## src/rtl/spi_pkg.sv

```systemverilog
// Shared types and reset constants for the SPI mode-0 master shift engine.
package spi_pkg;

    typedef enum logic [1:0] {
        IDLE  = 2'd0,
        ALIGN = 2'd1,
        SHIFT = 2'd2,
        GAP   = 2'd3
    } spi_state_e;

    localparam logic CS_N_RST = 1'b1;
    localparam logic SCLK_RST = 1'b0;

endpackage

```

## src/rtl/spi_shift_engine.sv

```systemverilog
// SPI mode-0 master: gates the free-running divided clock onto SCLK, drives CS_n/MOSI,
// samples MISO, and hands whole frames to/from the upstream valid/ready interface.
module spi_shift_engine
    import spi_pkg::*;
#(
    parameter int DATA_W = 8,
    parameter int CS_GAP = 1
) (
    input  logic              clk_i,
    input  logic              arst_i,
    input  logic              div_pos_i,
    input  logic              div_neg_i,
    input  logic [DATA_W-1:0] tx_data_i,
    input  logic              tx_valid_i,
    output logic              tx_ready_o,
    output logic [DATA_W-1:0] rx_data_o,
    output logic              rx_valid_o,
    output logic              busy_o,
    output logic              sclk_o,
    output logic              cs_n_o,
    output logic              mosi_o,
    input  logic              miso_i
);

    localparam int CNT_W = $clog2(DATA_W + 1);
    localparam int GAP_W = $clog2(CS_GAP + 1);

    spi_state_e        state_q, state_d;
    logic              sclk_q, sclk_d;
    logic              cs_n_q, cs_n_d;
    logic              mosi_q, mosi_d;
    logic [DATA_W-1:0] rx_data_q, rx_data_d;
    logic              rx_valid_q, rx_valid_d;
    logic              tx_ready_q, tx_ready_d;
    logic              busy_q, busy_d;
    logic [CNT_W-1:0]  cnt_q, cnt_d;
    logic [GAP_W-1:0]  gap_q, gap_d;
    logic [DATA_W-1:0] tx_sr_q, tx_sr_d;
    logic [DATA_W-1:0] rx_sr_q, rx_sr_d;
    logic              handshake_s;

    assign handshake_s = tx_valid_i & tx_ready_q;

    // Next-state and next-output logic for the frame sequencer.
    always_comb begin
        state_d    = state_q;
        sclk_d     = sclk_q;
        cs_n_d     = cs_n_q;
        mosi_d     = mosi_q;
        rx_data_d  = rx_data_q;
        rx_valid_d = 1'b0;
        cnt_d      = cnt_q;
        gap_d      = gap_q;
        tx_sr_d    = tx_sr_q;
        rx_sr_d    = rx_sr_q;

        case (state_q)
            IDLE: begin
                if (handshake_s) begin
                    tx_sr_d = tx_data_i;
                    rx_sr_d = {DATA_W{1'b0}};
                    cnt_d   = {CNT_W{1'b0}};
                    state_d = ALIGN;
                end else begin
                    state_d = IDLE;
                end
            end
            // CS_n drops on a falling divided edge so MOSI gets half a period of setup.
            ALIGN: begin
                if (div_neg_i) begin
                    cs_n_d  = 1'b0;
                    mosi_d  = tx_sr_q[DATA_W-1];
                    state_d = SHIFT;
                end else begin
                    state_d = ALIGN;
                end
            end
            SHIFT: begin
                if (div_pos_i) begin
                    sclk_d  = 1'b1;
                    rx_sr_d = {rx_sr_q[DATA_W-2:0], miso_i};
                    cnt_d   = cnt_q + CNT_W'(1);
                end else if (div_neg_i) begin
                    sclk_d = 1'b0;
                    if (cnt_q == CNT_W'(DATA_W)) begin
                        cs_n_d     = 1'b1;
                        mosi_d     = 1'b0;
                        rx_data_d  = rx_sr_q;
                        rx_valid_d = 1'b1;
                        gap_d      = {GAP_W{1'b0}};
                        state_d    = GAP;
                    end else begin
                        tx_sr_d = {tx_sr_q[DATA_W-2:0], 1'b0};
                        mosi_d  = tx_sr_q[DATA_W-2];
                    end
                end else begin
                    state_d = SHIFT;
                end
            end
            GAP: begin
                sclk_d = 1'b0;
                cs_n_d = 1'b1;
                if (div_neg_i) begin
                    gap_d = gap_q + GAP_W'(1);
                    if (gap_q + GAP_W'(1) == GAP_W'(CS_GAP)) begin
                        state_d = IDLE;
                    end else begin
                        state_d = GAP;
                    end
                end else begin
                    state_d = GAP;
                end
            end
            default: begin
                state_d = IDLE;
                sclk_d  = SCLK_RST;
                cs_n_d  = CS_N_RST;
                mosi_d  = 1'b0;
            end
        endcase

        tx_ready_d = (state_d == IDLE);
        busy_d     = (state_d != IDLE);
    end

    // State and output registers; reset drops any frame in flight.
    always_ff @(posedge clk_i or posedge arst_i) begin
        if (arst_i) begin
            state_q    <= IDLE;
            sclk_q     <= SCLK_RST;
            cs_n_q     <= CS_N_RST;
            mosi_q     <= 1'b0;
            rx_data_q  <= {DATA_W{1'b0}};
            rx_valid_q <= 1'b0;
            tx_ready_q <= 1'b1;
            busy_q     <= 1'b0;
            cnt_q      <= {CNT_W{1'b0}};
            gap_q      <= {GAP_W{1'b0}};
            tx_sr_q    <= {DATA_W{1'b0}};
            rx_sr_q    <= {DATA_W{1'b0}};
        end else begin
            state_q    <= state_d;
            sclk_q     <= sclk_d;
            cs_n_q     <= cs_n_d;
            mosi_q     <= mosi_d;
            rx_data_q  <= rx_data_d;
            rx_valid_q <= rx_valid_d;
            tx_ready_q <= tx_ready_d;
            busy_q     <= busy_d;
            cnt_q      <= cnt_d;
            gap_q      <= gap_d;
            tx_sr_q    <= tx_sr_d;
            rx_sr_q    <= rx_sr_d;
        end
    end

    assign tx_ready_o = tx_ready_q;
    assign rx_data_o  = rx_data_q;
    assign rx_valid_o = rx_valid_q;
    assign busy_o     = busy_q;
    assign sclk_o     = sclk_q;
    assign cs_n_o     = cs_n_q;
    assign mosi_o     = mosi_q;

endmodule

```

## config.mk

```make
export PLATFORM = ihp-sg13g2
export DESIGN_NAME = spi_shift_engine
export DESIGN_NICKNAME = d
export VERILOG_FILES = /design/src/rtl/spi_pkg.sv /design/src/rtl/spi_shift_engine.sv
export SDC_FILE = /design/constraint.sdc
export NUM_CORES = 1
export LEC_CHECK = 0
export BUFFER_PORTS_ARGS = -buffer_cell sg13g2_buf_2
export CORE_MARGIN = 20
export CORE_UTILIZATION = 60
export CTS_CLUSTER_DIAMETER = 80
export DETAILED_ROUTE_END_ITERATION = 8
export MAX_ROUTING_LAYER = Metal4
export PLACE_DENSITY = 0.95
export SLEW_MARGIN = 20
export SYNTH_ARGS = -nofsm -noshare
export SYNTH_HDL_FRONTEND = slang
export SYNTH_SLANG_ARGS = --single-unit
export TNS_END_PERCENT = 100
```

## constraint.sdc

```tcl
create_clock -name clk_i -period 1.69 [get_ports clk_i]
set_input_delay 0.169 -clock clk_i [delete_from_list [all_inputs] [get_ports clk_i]]
set_output_delay 0.169 -clock clk_i [all_outputs]
set_load 0.05 [all_outputs]
```

# After elaboration in Yosys (flattened, before gate mapping)
# Index checks and enable logic that the tools add are counted.
[totals]
ff_bits = 37
input_bits = 14
out_inout_bits = 14
elab_cells = 83
[op_classes]
n_addsub = 2
n_eq_ne = 13
n_mux = 40
n_bitwise = 2
n_reduce_logical = 14
[ops]
columns = ["op", "n"]
rows = [
  ["8-bit 2-to-1 mux", 6],
  ["8-bit one-hot mux with 2 select lines", 2],
  ["1-bit 2-to-1 mux", 18],
  ["2-bit != test (second input constant)", 8],
  ["5-bit AND reduction", 3],
  ["2-bit 2-to-1 mux", 6],
  ["4-bit 2-to-1 mux", 2],
  ["2-bit one-hot mux with 4 select lines", 1],
  ["4-bit one-hot mux with 2 select lines", 1],
  ["4-bit AND reduction", 2],
  ["2-bit nonzero test", 4],
  ["1-bit one-hot mux with 2 select lines", 3],
  ["4-bit by 1-bit adder with 4-bit output (second input constant)", 1],
  ["2-bit == test (second input constant)", 2],
  ["4-bit == test (second input constant)", 1],
  ["2-bit zero test", 2],
  ["3-bit != test (second input constant)", 1],
  ["1-bit one-hot mux with 3 select lines", 1],
  ["3-bit AND reduction", 1],
  ["3-bit nonzero test", 1],
  ["2-bit by 1-bit == test with 1-bit output (second input constant)", 1],
  ["2-bit AND reduction", 1],
  ["1-bit adder (second input constant)", 1],
  ["1-bit AND", 1],
  ["1-bit NOT", 1],
]

# Logic depth before layout (Yosys ltp)
# Gate-level depths: netlist of run 1.
[depth]
word_depth = 6
depth_mapped = 6
mapped_depth_nobuf = 4

# Worst setup path before layout of run 1
# No wires, ideal clock.
[synth_timing]
kind = "register -> register"
start = "register state_q[1]"
end = "register tx_sr_q[7]"
setup_time_ns = 0.122
arrival_ns = 0.884
t_required_ns = 1.568
path_slack_ns = 0.684
path_stages_with_launch = 7
n_path_buf = 2
synth_period_minus_slack_ns = 1.006
path_cell_list = "dfrbpq_1 > buf_16 > nor2b_2 > nand2_2 > o21ai_1 > buf_4 > mux2_1"
[synth_via]
elab_chain_cells = 3
word_cells_on_any_way = 9
classes_between = "5 x eq/ne; 1 x mux; 3 x reduce/logical"
[synth_lines]
columns = ["item", "line_no", "text"]
rows = [
  ["start, declared", "spi_shift_engine.sv:28", "spi_state_e state_q, state_d;"],
  ["start signal, assigned", "spi_shift_engine.sv:142", "state_q <= state_d;"],
  ["2-bit == test / 2-bit zero test (equally long branches)", "spi_shift_engine.sv:57", "case (state_q)"],
  ["2-bit != test (no line) / 2-bit nonzero test (equally long branches)", "--", ""],
  ["5-bit AND reduction (no line)", "--", ""],
  ["end signal, assigned", "spi_shift_engine.sv:139", "tx_sr_q <= {DATA_W{1'b0}};"],
  ["end signal, assigned", "spi_shift_engine.sv:152", "tx_sr_q <= tx_sr_d;"],
  ["end, declared", "spi_shift_engine.sv:38", "logic [DATA_W-1:0] tx_sr_q, tx_sr_d;"],
]
# Several ways; a longest one is shown, not always the timed one.
# A chain may end at the register's enable or synchronous reset.

# Worst setup path after layout of run 1
[layout_timing]
start = "register state_q[1]"
end = "register rx_data_q[4] (netlist: rx_data_o[4])"
[layout_via]
elab_chain_cells = 2
[layout_lines]
columns = ["item", "line_no", "text"]
rows = [
  ["2-bit == test", "spi_shift_engine.sv:57", ""],
  ["4-bit AND reduction (no line)", "--", ""],
  ["end signal, assigned", "spi_shift_engine.sv:133", "rx_data_q <= {DATA_W{1'b0}};"],
  ["end signal, assigned", "spi_shift_engine.sv:146", "rx_data_q <= rx_data_d;"],
  ["end, declared", "spi_shift_engine.sv:32", "logic [DATA_W-1:0] rx_data_q, rx_data_d;"],
]
# Every way passes these cells.

==> results of run 1 <==
sequential cells by signal, indices dropped and copies added, names as in the netlist:
name,count
rx_sr_q,8
gap_q,1
sclk_o,1
tx_ready_o,1
mosi_o,1
cs_n_o,1
tx_sr_q,8
rx_valid_o,1
busy_o,1
state_q,2
rx_data_o,8
cnt_q,4
final cells by class:
| cell class | instances | area, sq um |
|---|---|---|
| fillers | 206 | 1426 |
| clock inverters | 3 | 16.33 |
| multi-input cells | 94 | 1159 |
| inverters | 10 | 54.43 |
| flip-flops and latches | 37 | 1813 |
| repair buffers | 39 | 332.0 |
| clock buffers | 9 | 130.6 |
report_power, final:
part | switching [mW] | internal [mW]
Clock | 0.192 | 0.200
Sequential | 0.149 | 1.65
Combinational | 0.535 | 0.476
layout by cell type, fill, tap and decap left out, drive strengths merged:
cell type  Yosys  routed
buf            7      48
dfrbpq        37      37
mux2          31      31
inv           10      13
and2          13      13
o21ai         11      11
nand2          9       9
nand2b         5       5
nor2           4       4
nand3          4       4
nor2b          4       4
a21oi          3       3
a21o           3       3
a22oi          2       2
nor3           2       2
or3            1       1
nor4           1       1
xor2           1       1
routing by layer:
metal | up-vias | share of wire
Metal1 | 614 | -
Metal4 | 0 | 0.052
Metal2 | 512 | 0.57
Metal5 | - | 0
Metal3 | 56 | 0.38
final timing paths:
check	cells past startpoint	startpoint	end
setup / recovery	5	state_q[1]	rx_data_o[4]
hold / removal	3	tx_data_i[0]	tx_sr_q[0]
setup reg to reg	5	state_q[1]	rx_data_o[4]
hold reg to reg	2	cs_n_o	cs_n_o
max in group asynchronous	3	arst_i	rx_sr_q[6]
min in group asynchronous	2	arst_i	rx_sr_q[3]
worst max-delay path, stage by stage, from the launching register on:
cell      delay, ns
dfrbpq_1       0.24
nor2b_2        0.15
buf_1          0.19
nand3_1        0.24
buf_1          0.23
mux2_1         0.18
through the flow:
step,hold WS [ns],std cells
4_1_cts,0.1953,192
2_1_floorplan,0.2986,148
3_5_place_dp,0.2989,180
6_report,0.2053,192
5_1_grt,0.1987,192
3_3_place_gp,0.2889,180
cell families (layout without fill, tap and decap cells):
family,after synthesis,count (layout),synth area share
AOI/OAI and AO/OA,19,19,0.05887
muxes,31,31,0.1784
and+or+nand+nor,43,43,0.1235
buffers and inverters,17,61,0.06347
DFF,37,37,0.5712
xor gates and xnor gates,1,1,0.004574
==> impl_metrics.ini, run 1 <==
[outcome]
status = finished clean

[clocking]
root_buffer = buf_4
cts_resized = 0
holdBufCountCts = 0
numCtsBuffers = 9
cts_setup_buffers = 0
clock-sinks = 37
clk_latency_ns = 0.22
cts_buffer_depth = 2
cts.clk_slew.worst_paths_ns = 0.04
htree_num_levels = 3
cts_tree = done

[setup_path]
end_kind = flop
cp_data_required_time_ns = 1.78
critPathMaxFanout = 8
cp.arrival_ns = 1.45
start_kind = flop
rrSetupSlack_ns = 0.34
critPathKind = flop to flop

[yosys]
synth.avg_cell_area_sq_um = 21.44
synthFlopType = dfrbpq_1
yosysSeqAreaShare = 0.5712
synth_top_cell_area_share = 0.5712
synth-seq-cells = 37
synth_area_leader_cell = dfrbpq_1
yosysMostFrequentCell = dfrbpq_1
yosys-top-cells-count = dfrbpq_1, mux2_1, and2_1
yosysWarnings = 1
synth_cell_type_count = 24
netlist_top_cells_area = dfrbpq_1, mux2_1, and2_1
synth.cell_area_sq_um = 3173
synth_fp_nets = 162
synth_cells = 148

[global_route]
busiest_layer = Metal2
grt_pass1_wl_um = 8222
antenna_found_initial = 0
metal3_usage = 0.08075
use_metal4 = 0
track_usage = 0.08641
metal2_usage = 0.1804
overflow = 0
grt_pass1_vias = 1197
grt_start_max_net_pins = 9

[route]
wl_metal2_um = 2941
wl_um = 5170
dr_wl_metal3_um = 1960
antenna_left = 0
viasPerCell = 6.156
drt_pass1_iterations = 4
drt_iter0_markers = 100
wl_per_cell_um = 26.93
vias = 1182
wl_metal4_um = 267
drcViolationCount = 0

[sta]
setup-tns-final_ns = 0
drv_fanout = 0
worst_clock_skew_ns = 0.006212
worst_pin_slew_ns = 0.5507
period_needed_ns = 1.351
hold_viol_final = 0
max_slew_margin = 0.7804
setup_viol = 0
max_freq_mhz = 740.3
grt_setup_unrepaired = no
slew_violations = 0
setup_slack_ns = 0.3392
timing.final.crit_share = 0.7993

[placement]
place_ws_ns = 0.3542
placed_cell_area_sq_um = 3358
gp_congestion = 0.6096
port_buffers = 27
hpwlAfterDp_um = 3994

[die]
rows = 18
initial_utilization = 0.6435
n_tap_cell = 0
die_w_um = 112.7
dieHeight_um = 112.7
pin_count = 28
core_sq_um = 4932
dieArea_sq_um = 12710

[final_layout]
layout-drive-gt1-share = 0.2240
final_util = 0.7108
design_area_sq_um = 3505
layout.nets = 205
diodes = 0
area_growth_syn_to_layout_pct = 10.46

[min_path]
hp-class = input port to flop

[pwr]
p_per_area_nw_per_um2 = 913.5
p_total_mw = 3.202
irDropWorstVdd_mv = 6.037
p_leak_nw = 114.3

[flow_run]
cap_violations = 0
Note: power is estimated with default switching activity, not from simulation.
==> run 2, diff against run 1 <==
CORE_UTILIZATION = 56   (was 60)
PLACE_DENSITY = 0.93   (was 0.95)
clock period = 1.3 ns   (was 1.69 ns; I/O delays follow)
==> run 2 against run 1 <==
Against the previous run: total power increased by 30%; critical path depth up 1; count of clock-buffer cells in the layout stayed put; final area increased by 0.67%; global-route usage is 1.0 points lower; sequential power increased by 30%; die area up 4.6%; utilization decreased by 5.5 points; highest routed layer unchanged; worst setup slack got worse by 0.20 ns; combinational power rose by 31%.
==> impl_metrics.ini, run 2 (synthesis results as in run 1) <==
[setup_path]
reg2reg_from = state_q[1]
critPathKind = flop to flop
critPathMaxFanout = 8
end_kind = flop
r2r_end = rx_sr_q[1]
start_kind = flop
rrSetupSlack_ns = 0.14
cp_data_required_time_ns = 1.40
r2r_cells = 6
cp.arrival_ns = 1.26

[placement]
place_ws_ns = 0.1566
hpwlAfterDp_um = 4021
placed_cell_area_sq_um = 3382
port_buffers = 27
gp_congestion = 0.6208
dp.cells = 183

[route]
vias = 1154
wl_per_cell_um = 25.95
drcViolationCount = 0
viasPerCell = 5.918
antenna_left = 0
wl_um = 5060
drt_iter0_markers = 94
drt_pass1_iterations = 4

[die]
n_tap_cell = 0
dieArea_sq_um = 13290
die_w_um = 115.3
rows = 19
dieHeight_um = 115.3
initial_utilization = 0.5901
core_sq_um = 5378
pin_count = 28

[clocking]
cts_setup_buffers = 0
holdBufCountCts = 0
numCtsBuffers = 9
cts.clk_slew.worst_paths_ns = 0.04
cts_resized = 0
cts_buffer_depth = 2
clock-sinks = 37
cts_tree = done
root_buffer = buf_4
htree_num_levels = 3
clk_latency_ns = 0.22

[sta]
drv_fanout = 0
hold_viol_final = 0
max_freq_mhz = 863.5
timing.hold.ws_ns = 0.1685
setup_slack_ns = 0.1419
period_needed_ns = 1.158
timing.final.crit_share = 0.8908
setup_viol = 0
worst_clock_skew_ns = 0.004426
worst_pin_slew_ns = 0.2385
max_slew_margin = 0.9049
slew_violations = 0
setup-tns-final_ns = 0
grt_setup_unrepaired = no

[min_path]
min_from = tx_data_i[0]
hold_depth = 3
hp-class = input port to flop
hold_end = tx_sr_q[0]

[global_route]
track_usage = 0.07643
overflow = 0
grt_pass1_vias = 1195
grt_pass1_wl_um = 7948
grt_start_max_net_pins = 9
antenna_found_initial = 0

[final_layout]
mostFrequentLayoutCells = dfrbpq_1, mux2_1, buf_2
layout.nets = 208
area_growth_syn_to_layout_pct = 11.21
diodes = 0
final_util = 0.6562
instances_no_fill = 195
design_area_sq_um = 3529
layout_commonest_cell = dfrbpq_1
layout-drive-gt1-share = 0.2256

[flow_run]
cap_violations = 0

[outcome]
status = finished clean

[pwr]
p_total_mw = 4.167
p_per_area_nw_per_um2 = 1181
p_leak_nw = 141.2
irDropWorstVdd_mv = 7.839
-- run 2: cell count changes in the layout (fill, tap and decap cells not counted) --
cell / before / now
buf_1: 12 / 14
buf_2: 27 / 28
-- run 2: final cells by class --
cell class              instances  area (sq um)
fillers                       237          1849
clock buffers                   9         130.6
multi-input cells              94          1159
inverters                      10         54.43
repair buffers                 42         355.6
flip-flops and latches         37          1813
clock inverters                 3         16.33
-- run 2: critical path, cell delays in order (launching register included) --
cell	delay (ns)
dfrbpq_1	0.21
buf_1	0.15
nand2_1	0.07
o21ai_1	0.04
nor2b_2	0.18
buf_2	0.19
mux2_1	0.19
-- run 2: worst max-delay path by stage --
stage / start / end / slack (ns) / depth (start not counted)
floorplan: state_q[1] / tx_sr_q[7] / 0.29 / 6
global placement: cnt_q[1] / rx_data_o[5] / 0.19 / 5
detailed placement: state_q[1] / rx_sr_q[1] / 0.16 / 6
CTS: state_q[1] / rx_sr_q[1] / 0.15 / 6
global route: cnt_q[1] / rx_data_o[4] / 0.08 / 5
finish: state_q[1] / rx_sr_q[1] / 0.14 / 6
-- run 2: routing by layer --
metal   up-vias  track usage  routed length (um)
Metal1      625            -                   -
Metal4        0            0                 177
Metal5        -            -                   0
Metal2      495       0.1515                2876
Metal3       34      0.07743                2007
-- run 2: report_power, final --
part | internal (mW) | switching (mW)
Clock | 0.260 | 0.248
Combinational | 0.623 | 0.698
Sequential | 2.14 | 0.192
Total | 3.03 | 1.14
